===== config.mk =====
export PLATFORM = ihp-sg13g2
export DESIGN_NAME = seg_scan_controller
export DESIGN_NICKNAME = d
export VERILOG_FILES = /design/src/rtl/seg_scan_controller.sv
export SDC_FILE = /design/constraint.sdc
export NUM_CORES = 1
export LEC_CHECK = 0
export BUFFER_PORTS_ARGS = -buffer_cell sg13g2_buf_2
export CORE_MARGIN = 24
export CORE_UTILIZATION = 52
export DETAILED_ROUTE_END_ITERATION = 10
export PLACE_DENSITY = 0.78
export SLEW_MARGIN = 20
export SYNTH_ARGS = -nofsm -noshare
export SYNTH_HDL_FRONTEND = slang
export SYNTH_SLANG_ARGS = --single-unit

===== constraint.sdc =====
create_clock -name clk -period 1.4 [get_ports clk]
set_input_delay 0.07 -clock clk [delete_from_list [all_inputs] [get_ports clk]]
set_output_delay 0.07 -clock clk [all_outputs]
set_load 0.05 [all_outputs]

===== src/rtl/seg_scan_controller.sv =====
`default_nettype none
// ============================================================================
//  Module      : seg_scan_controller
//  Description : Refresh/scan stage for a 4-digit seven-segment display.
//                Latches a 16-bit value, time-multiplexes active-low anodes
//                with blanking dead-time, and commits new values only at
//                frame boundaries so the display never tears.
//  Revision    : 1.0  initial release
// ============================================================================
module seg_scan_controller #(
  parameter int ON_CYCLES   = 50000,
  parameter int DEAD_CYCLES = 1000,
  parameter int CNT_W       = 16
) (
  input  logic        clk,
  input  logic        reset,
  input  logic        en,
  input  logic        load,
  input  logic [15:0] value,
  output logic        an0,
  output logic        an1,
  output logic        an2,
  output logic        an3,
  output logic [7:0]  char_hi,
  output logic [7:0]  char_lo,
  output logic        frame_tick
);

  localparam logic [CNT_W-1:0] ON_LAST   = CNT_W'(ON_CYCLES - 1);
  localparam logic [CNT_W-1:0] DEAD_LAST = CNT_W'(DEAD_CYCLES - 1);
  localparam logic [CNT_W-1:0] CNT_ONE   = CNT_W'(1);
  localparam logic [3:0]       AN_OFF    = 4'hF;

  typedef enum logic [0:0] {
    BLANK = 1'b0,
    DIGIT = 1'b1
  } state_t;

  state_t             state;
  logic [CNT_W-1:0]   cnt;
  logic [1:0]         idx;
  logic [3:0]         an_q;
  logic [15:0]        pending;
  logic               pend_vld;
  logic               commit;

  // Active-low one-hot anode pattern for a given digit index.
  function automatic logic [3:0] digit_mask(input logic [1:0] d);
    logic [3:0] one;
    one = 4'b0001;
    return ~(one << d);
  endfunction

  // The frame boundary: last ON cycle of digit 3 while scanning.
  assign commit = en && (state == DIGIT) && (cnt == ON_LAST) && (idx == 2'd3);

  assign an0 = an_q[0];
  assign an1 = an_q[1];
  assign an2 = an_q[2];
  assign an3 = an_q[3];

  // Scan FSM, pending/commit path and registered outputs. The anode register
  // is loaded from the next-state values so the pattern tracks the state.
  always_ff @(posedge clk or posedge reset) begin
    if (reset) begin
      state      <= BLANK;
      cnt        <= '0;
      idx        <= 2'd0;
      an_q       <= AN_OFF;
      char_hi    <= 8'h00;
      char_lo    <= 8'h00;
      frame_tick <= 1'b0;
      pending    <= 16'h0000;
      pend_vld   <= 1'b0;
    end else begin
      frame_tick <= 1'b0;

      // A load coinciding with the commit bypasses the pending register.
      if (load && !commit) begin
        pending  <= value;
        pend_vld <= 1'b1;
      end

      if (!en) begin
        state <= BLANK;
        cnt   <= '0;
        idx   <= 2'd0;
        an_q  <= AN_OFF;
      end else begin
        case (state)
          BLANK: begin
            if (cnt == DEAD_LAST) begin
              state <= DIGIT;
              cnt   <= '0;
              an_q  <= digit_mask(idx);
            end else begin
              cnt   <= cnt + CNT_ONE;
              an_q  <= AN_OFF;
            end
          end
          DIGIT: begin
            if (cnt == ON_LAST) begin
              state <= BLANK;
              cnt   <= '0;
              idx   <= idx + 2'd1;
              an_q  <= AN_OFF;
              if (commit) begin
                frame_tick <= 1'b1;
                pend_vld   <= 1'b0;
                if (load) begin
                  char_hi <= value[15:8];
                  char_lo <= value[7:0];
                end else if (pend_vld) begin
                  char_hi <= pending[15:8];
                  char_lo <= pending[7:0];
                end
              end
            end else begin
              cnt   <= cnt + CNT_ONE;
              an_q  <= digit_mask(idx);
            end
          end
          default: begin
            state <= BLANK;
            cnt   <= '0;
            an_q  <= AN_OFF;
          end
        endcase
      end
    end
  end

endmodule
`default_nettype wire


==> results.json, run 1 <==
{
  "startpoint": "cnt[3]$_DFF_PP0_",
  "synth_area_sq_um": 5180,
  "dp_cells": 358,
  "syn_inst": 287,
  "crit_type": "reg2reg",
  "yosys.area.top_type": "dfrbpq_1",
  "area_growth_pct": 25.4,
  "cts_tree": "done",
  "crit_slowest_cell": "dfrbpq_1",
  "period_share": 0.961,
  "rows": 25,
  "drtIter0Drc": 161,
  "wl_per_cell_um": 26.0,
  "worstSetupEndpointType": "flop",
  "reg2reg_to": "cnt[6]$_DFF_PP0_",
  "finalHoldViolations": 0,
  "layoutNonFillerInstCount": 400,
  "post-route-util": 0.692,
  "nWellTaps": 0,
  "nFillCells": 440,
  "vias": 2474,
  "reg2reg_slack_ps": 60,
  "hp-class": "in2async",
  "endpoint": "cnt[6]$_DFF_PP0_",
  "grt_pass1_wl_um": 16500,
  "synth_top_area_share": 0.539,
  "crit_fanout": 7,
  "cpPeakStageDelay_ps": 230,
  "clock-sinks": 57,
  "die-height_um": 148,
  "yosys.cell_count.top_type": "dfrbpq_1",
  "synthTopCellsByArea": "dfrbpq_1 54%, nand4_1 5.9%, nand2b_1 4.2%",
  "period_needed_ps": 1340,
  "preCtsSetupSlack_ps": 84.6,
  "drv_cap": 0,
  "grt_setup_unrepaired": "false",
  "clkLatencyLatePin_ps": 330,
  "synth_common_cells": "57 x dfrbpq_1, 28 x nand4_1, 24 x nand2b_1",
  "drv_fanout": 1,
  "grt_max_degree": 17,
  "leakage_nw": 226,
  "ys_warn_count": 1,
  "r2r_cells": 7,
  "path_clk_slew_ps": 30,
  "crit_path_frequent_cell": "buf_1",
  "dieWidth_um": 148,
  "outcome": "finished with violations",
  "p_total_mw": 3.77,
  "placed_area_sq_um": 5750,
  "slew_viol_final": 0,
  "finalWirelength_um": 10400,
  "layout-drive-gt1-share": 0.193,
  "antenna_cells": 0,
  "worstPathRequired_ps": 1600,
  "cts.htree.levels": 4,
  "io_pins": 41,
  "synth_cell_types": 31,
  "crit_chain": "and4_1 > nand4_1 > buf_1 > buf_1 > o21ai_1 > buf_2 > nor3_1",
  "crit_path_start_kind": "flop",
  "drc": 0,
  "skew_ps": 2.53,
  "postRouteAntennaNets": 0,
  "start_util": 0.551,
  "finalNetCount": 415,
  "relSlewSlack": 0.872,
  "rr_startpoint": "cnt[3]$_DFF_PP0_",
  "final_cell_area_sq_um": 6490,
  "antenna_found_initial": 0,
  "holdWs_ps": 109,
  "ys_seq_area_frac": 0.539,
  "setup_viol": 0,
  "viasPerCell": 6.19,
  "postSynthNetCount": 307,
  "fin_ws_ps": 55.1,
  "cp_data_arrival_time_ps": 1550,
  "vdd_drop_max_mv": 5.17,
  "violations": "max-fanout violations",
  "worst_pin_slew_ps": 322,
  "numCtsBuffers": 17,
  "grt_pass1_vias": 2527,
  "core-area_sq_um": 9390,
  "cts_root_buffer": "buf_4",
  "syn_avg_cell_area_sq_um": 18.0,
  "grtUsageTotal": 0.0681,
  "portBuffers": 40,
  "tns_ps": 0,
  "ys_ff_latch": 57,
  "power_density_nw_per_um2": 580,
  "cts_buffer_depth": 2,
  "synth_ff_type": "dfrbpq_1",
  "gp_congestion": 0.504,
  "dp_hpwl_um": 7500,
  "dr.pass1.iters": 4,
  "die_area_sq_um": 21800,
  "overflow": 0,
  "max_freq_ghz": 0.744
}
worst min path at each step:
stage,cells after the start,slack [ps],end,startpoint
4_1_cts,2,120,cnt[11]$_DFF_PP0_,reset
3_5_place_dp,2,280,pending[8]$_DFFE_PP0P_,value[8]
6_report,2,110,char_hi[3]$_DFFE_PP0P_,reset
3_3_place_gp,2,270,pending[8]$_DFFE_PP0P_,value[8]
5_1_grt,2,120,char_hi[3]$_DFFE_PP0P_,reset
2_1_floorplan,2,160,an_q[1]$_DFF_PP1_,en
layer usage:
metal   track usage  wire length [um]  vias up
Metal1            -                 -     1282
Metal2        0.179              5780     1128
Metal3       0.0990              4300       64
Metal4      0.00400               319        0
Metal5            0                 0        -
timing repair:
action | in CTS | in global routing
endpoints found under the setup margin | 0 | 17
hold buffers | 17 | 0
resized for setup | 0 | 5
hold endpoints to repair | 24 | 0
setup buffers | 0 | 1
cells by family (layout without fill, tap and decap cells):
| logic type | after synthesis | in the layout | synth area share |
|---|---|---|---|
| mux | 17 | 17 | 0.0617 |
| simple gates | 122 | 122 | 0.229 |
| compound gates | 38 | 38 | 0.0707 |
| xor+xnor | 14 | 14 | 0.0392 |
| buf+inv | 39 | 152 | 0.0599 |
| flops | 57 | 57 | 0.539 |
placed cells by master (no fill, tap or decap), drive strengths merged, types with 3 or more instances in the layout:
master and instances:
nor3 12, buf 105, o21ai 20, and4 3, or2 3, nor4 6, nand2b 24, mux2 17
nand3 5, xnor2 11, a22oi 10, and2 3, or4 4, nand2 10, xor2 3, dfrbpq 57
dlygate4sd3 17, nand4 28, inv 30, a21oi 7, nor2 16
worst max-delay path, delay by kind of cell, from the launching register on:
kind                   cells  cell delay, ps
flip-flops                 1             230
buffers and inverters      3             420
AND/OR/NAND/NOR            3             430
AO/OA/AOI/OAI              1             140
cell type report:
class	count	area (sq um)	share of cell area
multi-input cells	191	2100	0.323
repair buffers	105	1050	0.161
clock buffers	17	392	0.0604
inverters	23	125	0.0193
clock inverters	7	38.1	0.00587
flip-flops and latches	57	2790	0.430
report_power, final:
group | switching (mW) | total, mW | internal [mW]
Clock | 0.477 | 1.35 | 0.873
Combinational | 0.0851 | 0.193 | 0.108
Sequential | 0.0202 | 2.22 | 2.20
Total | 0.582 | 3.77 | 3.19
state kept, by name (all words and copies together) (netlist names):
signal      count
idx             2
char_hi         8
pend_vld        1
pending        16
state           1
cnt            16
frame_tick      1
char_lo         8
an_q            4
No activity file was read; power rests on OpenSTA's default activity.
==> run 2: changes to the inputs <==
Settings changed: SKIP_LAST_GASP from default to 1.
Clock period 1.4 ns to 1.2 ns, I/O delays scaled along.
==> results.json, run 2 (same netlist as run 1, synthesis figures left out) <==
{
  "gp_congestion": 0.521,
  "portBuffers": 40,
  "drv_cap": 0,
  "numCtsBuffers": 17,
  "cts_root_buffer": "buf_4",
  "grt_pass1_vias": 2673,
  "start_util": 0.551,
  "crit_fanout": 8,
  "dp_hpwl_um": 7650,
  "dr_wl_metal4_um": 427,
  "final_cell_area_sq_um": 6750,
  "antenna_found_initial": 0,
  "reg2reg_to": "pending[11]$_DFFE_PP0P_",
  "cts.htree.levels": 4,
  "skew_ps": 4.81,
  "worstHoldStart": "en",
  "viasPerCell": 6.27,
  "worstSetupEndpointType": "flop",
  "io_pins": 41,
  "finalWirelength_um": 10800,
  "crit_slowest_cell": "or4_1",
  "worstPathRequired_ps": 1410,
  "drtIter0Drc": 186,
  "clock-sinks": 57,
  "grt_setup_unrepaired": "true",
  "crit_chain": "nand2b_2 > or4_1 > o21ai_1 > buf_4 > mux2_2",
  "wl_per_cell_um": 25.7,
  "antenna_cells": 0,
  "die-height_um": 148,
  "rr_startpoint": "cnt[12]$_DFF_PP0_",
  "vias": 2626,
  "grt_pass1_wl_um": 17400,
  "drv_fanout": 1,
  "cpPeakStageDelay_ps": 250,
  "core-area_sq_um": 9390,
  "drc": 0,
  "outcome": "finished with violations",
  "worst_pin_slew_ps": 284,
  "area_growth_pct": 30.4,
  "violations": "max-fanout violations, negative setup slack",
  "reg2reg_slack_ps": -40,
  "dieWidth_um": 148,
  "layout_commonest_cell": "buf_2",
  "nWellTaps": 0,
  "metal2_length_um": 5710,
  "grt_max_degree": 17,
  "final_cell_mix": "60 x buf_2, 46 x dfrbpq_1, 40 x buf_1",
  "cp_data_arrival_time_ps": 1450,
  "cts_tree": "done",
  "power_density_nw_per_um2": 667,
  "dr.pass1.iters": 4,
  "postRouteAntennaNets": 0,
  "overflow": 0,
  "startpoint": "cnt[12]$_DFF_PP0_",
  "period_needed_ps": 1240,
  "vdd_drop_max_mv": 9.29,
  "die_area_sq_um": 21800,
  "crit_type": "reg2reg",
  "finalNetCount": 426,
  "leakage_nw": 219,
  "grtUsageTotal": 0.0711,
  "min_path_cells": 4,
  "slew_viol_final": 0,
  "max_freq_ghz": 0.806,
  "post-route-util": 0.719,
  "hold_end": "an_q[1]$_DFF_PP1_",
  "fin_ws_ps": -39.9,
  "placed_area_sq_um": 5820,
  "setup_viol": 16,
  "relSlewSlack": 0.887,
  "top_regs": "cnt: 16 flops, pending: 16 flops",
  "crit_path_start_kind": "flop",
  "path_clk_slew_ps": 30,
  "hp-class": "in2reg",
  "period_share": 1.03,
  "finalHoldViolations": 0,
  "clkLatencyLatePin_ps": 330,
  "r2r_cells": 5,
  "cts_buffer_depth": 2,
  "wl_metal3_um": 4640,
  "layout-drive-gt1-share": 0.267,
  "rows": 25,
  "nFillCells": 403
}
[run 2: worst max-delay path by stage]
stage | end | cells after the start | slack, ps
2_1_floorplan | pending[15]$_DFFE_PP0P_ | 7 | -10
3_3_place_gp | char_lo[6]$_DFFE_PP0P_ | 5 | 2
3_5_place_dp | char_lo[3]$_DFFE_PP0P_ | 7 | -30
4_1_cts | pending[12]$_DFFE_PP0P_ | 5 | 4
5_1_grt | pending[11]$_DFFE_PP0P_ | 5 | -80
6_report | pending[11]$_DFFE_PP0P_ | 5 | -40
[run 2: per-stage QoR]
step | total power, mW | instances | TNS [ps] | hold slack [ps] | worst slack, ps
final | 4.51 | 419 | -371 | 40.3 | -39.9
after global routing | 4.64 | 419 | -1130 | 41.7 | -76.8
after CTS | 4.51 | 416 | 0 | 29.9 | 3.51
after detailed placement | 2.80 | 367 | -64.5 | 267 | -31.3
after global placement | 2.79 | 367 | 0 | 258 | 2.11
after floorplan | 2.73 | 287 | -96.8 | 152 | -9.69
[run 2: area by class of cell]
type	count	area [sq um]	area share
inverter	23	127	0.0188
multi-input combinational	191	2140	0.317
sequential	57	2810	0.416
timing repair buffer	116	1180	0.175
clock buffer	25	450	0.0666
clock inverter	7	38.1	0.00564
[run 2: worst max-delay path, delay by kind of cell (launching register included)]
| family | cells | cell delay (ps) |
|---|---|---|
| flops | 1 | 190 |
| compound gates | 1 | 170 |
| buf+inv | 1 | 190 |
| mux | 1 | 190 |
| simple gates | 2 | 380 |
[run 2: timing repair]
| action | 4_1_cts | 5_1_grt |
|---|---|---|
| gates resized for setup | 3 | 28 |
| hold endpoints to repair | 34 | 0 |
| pin swaps | 0 | 16 |
| endpoints found under the setup margin | 10 | 47 |
| hold buffers | 17 | 0 |
| setup buffers | 0 | 3 |
[run 2: power breakdown]
part / switching, mW / internal (mW)
combinational: 0.0976 / 0.122
clock: 0.596 / 1.09
sequential: 0.0231 / 2.57
[run 2: routing by layer]
layer	vias up	track usage	part of all wire
Metal1	1313	-	-
Metal3	82	0.109	0.43
Metal4	0	0	0.040
Metal5	-	0	0
Metal2	1231	0.184	0.53
==> run 3: changes to the inputs <==
Settings changed: CORE_UTILIZATION 52 to 62, PLACE_DENSITY 0.78 to 0.87.
Clock period 1.2 ns to 1.5 ns, I/O delays scaled along.
==> results.json, run 3 (same netlist as run 1, synthesis figures left out) <==
{
  "outcome": "finished with violations",
  "violations": "max-fanout violations",
  "power_density_nw_per_um2": 558,
  "grt_pass1_vias": 2527,
  "nWellTaps": 0,
  "preCtsSetupSlack_ps": 130,
  "drv_fanout": 1,
  "top_regs": "cnt: 16 flops, pending: 16 flops",
  "path_clk_slew_ps": 30,
  "layoutNonFillerInstCount": 389,
  "layout_commonest_cell": "dfrbpq_1",
  "die-height_um": 139,
  "start_util": 0.653,
  "holdWs_ps": 23.1,
  "cts.htree.levels": 4,
  "cts_root_buffer": "buf_4",
  "die_area_sq_um": 19400,
  "gp_congestion": 0.508,
  "grt_setup_unrepaired": "true",
  "crit_type": "reg2reg",
  "clkLatencyLatePin_ps": 330,
  "wl_per_cell_um": 27.6,
  "drc": 0,
  "vias": 2580,
  "layout-drive-gt1-share": 0.175,
  "drv_cap": 0,
  "vdd_drop_max_mv": 3.58,
  "tns_ps": 0,
  "dp_hpwl_um": 7430,
  "finalNetCount": 404,
  "area_growth_pct": 22.4,
  "fin_ws_ps": 84.6,
  "relSlewSlack": 0.855,
  "leakage_nw": 148,
  "grtUsageTotal": 0.0786,
  "drtIter0Drc": 220,
  "worstPathRequired_ps": 1700,
  "grt_pass1_wl_um": 16900,
  "post-route-util": 0.799,
  "dp_cells": 348,
  "overflow": 0,
  "viasPerCell": 6.63,
  "rows": 23,
  "final_cell_area_sq_um": 6340,
  "dr.pass1.iters": 4,
  "core-area_sq_um": 7930,
  "finalHoldViolations": 0,
  "skew_ps": 7.18,
  "p_total_mw": 3.53,
  "cts_tree": "done",
  "io_pins": 41,
  "cts_setup_buffers": 0,
  "crit_path_start_kind": "flop",
  "worstSetupEndpointType": "flop",
  "setup_viol": 0,
  "finalWirelength_um": 10700,
  "cp_data_arrival_time_ps": 1620,
  "final_cell_mix": "57 x dfrbpq_1, 42 x buf_2, 35 x buf_1",
  "placed_area_sq_um": 5630,
  "crit_fanout": 7,
  "antenna_found_initial": 0,
  "period_share": 0.944,
  "slew_viol_final": 0,
  "portBuffers": 40,
  "dieWidth_um": 139,
  "worst_pin_slew_ps": 364,
  "max_freq_ghz": 0.707,
  "clock-sinks": 57,
  "postRouteAntennaNets": 0,
  "cts_buffer_depth": 2,
  "grt_max_degree": 17,
  "period_needed_ps": 1420,
  "numCtsBuffers": 17,
  "antenna_cells": 0,
  "hp-class": "in2reg"
}
-- run 3: power by group --
part / internal [mW] / switching, mW
combinational: 0.0928 / 0.0780
sequential: 2.06 / 0.0219
clock: 0.816 / 0.467
total: 2.97 / 0.567
-- run 3: area by class of cell --
cell class / count / area [sq um]
clock buffers: 17 / 392
repair buffers: 94 / 913
multi-input cells: 191 / 2080
fillers: 303 / 1590
flip-flops and latches: 57 / 2790
inverters: 23 / 125
clock inverters: 7 / 38.1
-- run 3: critical path, stage by stage (launching register included) --
cell      delay, ps
dfrbpq_1        240
nand4_1         170
or4_1           240
nor3_1          320
buf_1           210
a22oi_1         100
-- run 3: repair_timing --
item | in CTS | in global routing
setup endpoints to repair | 0 | 11
hold endpoints to repair | 23 | 0
resized for setup | 0 | 0
hold buffers | 17 | 0
-- run 3: layer usage --
layer	global-route usage	wire length [um]	part of all wire	vias up
Metal3	0.116	4470	0.42	103
Metal5	0	11	0.0010	-
Metal1	-	-	-	1259
Metal2	0.209	5760	0.54	1214
Metal4	0.000237	498	0.046	4
-- run 3: worst paths after layout --
| path | cells after the start | slack [ps] | from | endpoint |
|---|---|---|---|---|
| max in group asynchronous | 4 | 1030 | reset | char_lo[7]$_DFFE_PP0P_ |
| min | 3 | 20 | load | char_hi[4]$_DFFE_PP0P_ |
| max reg2reg | 5 | 80 | cnt[0]$_DFF_PP0_ | char_hi[1]$_DFFE_PP0P_ |
| min in group asynchronous | 3 | 120 | reset | an_q[2]$_DFF_PP1_ |
| min reg2reg | 2 | 300 | char_lo[6]$_DFFE_PP0P_ | char_lo[6]$_DFFE_PP0P_ |
| max | 5 | 80 | cnt[0]$_DFF_PP0_ | char_hi[1]$_DFFE_PP0P_ |
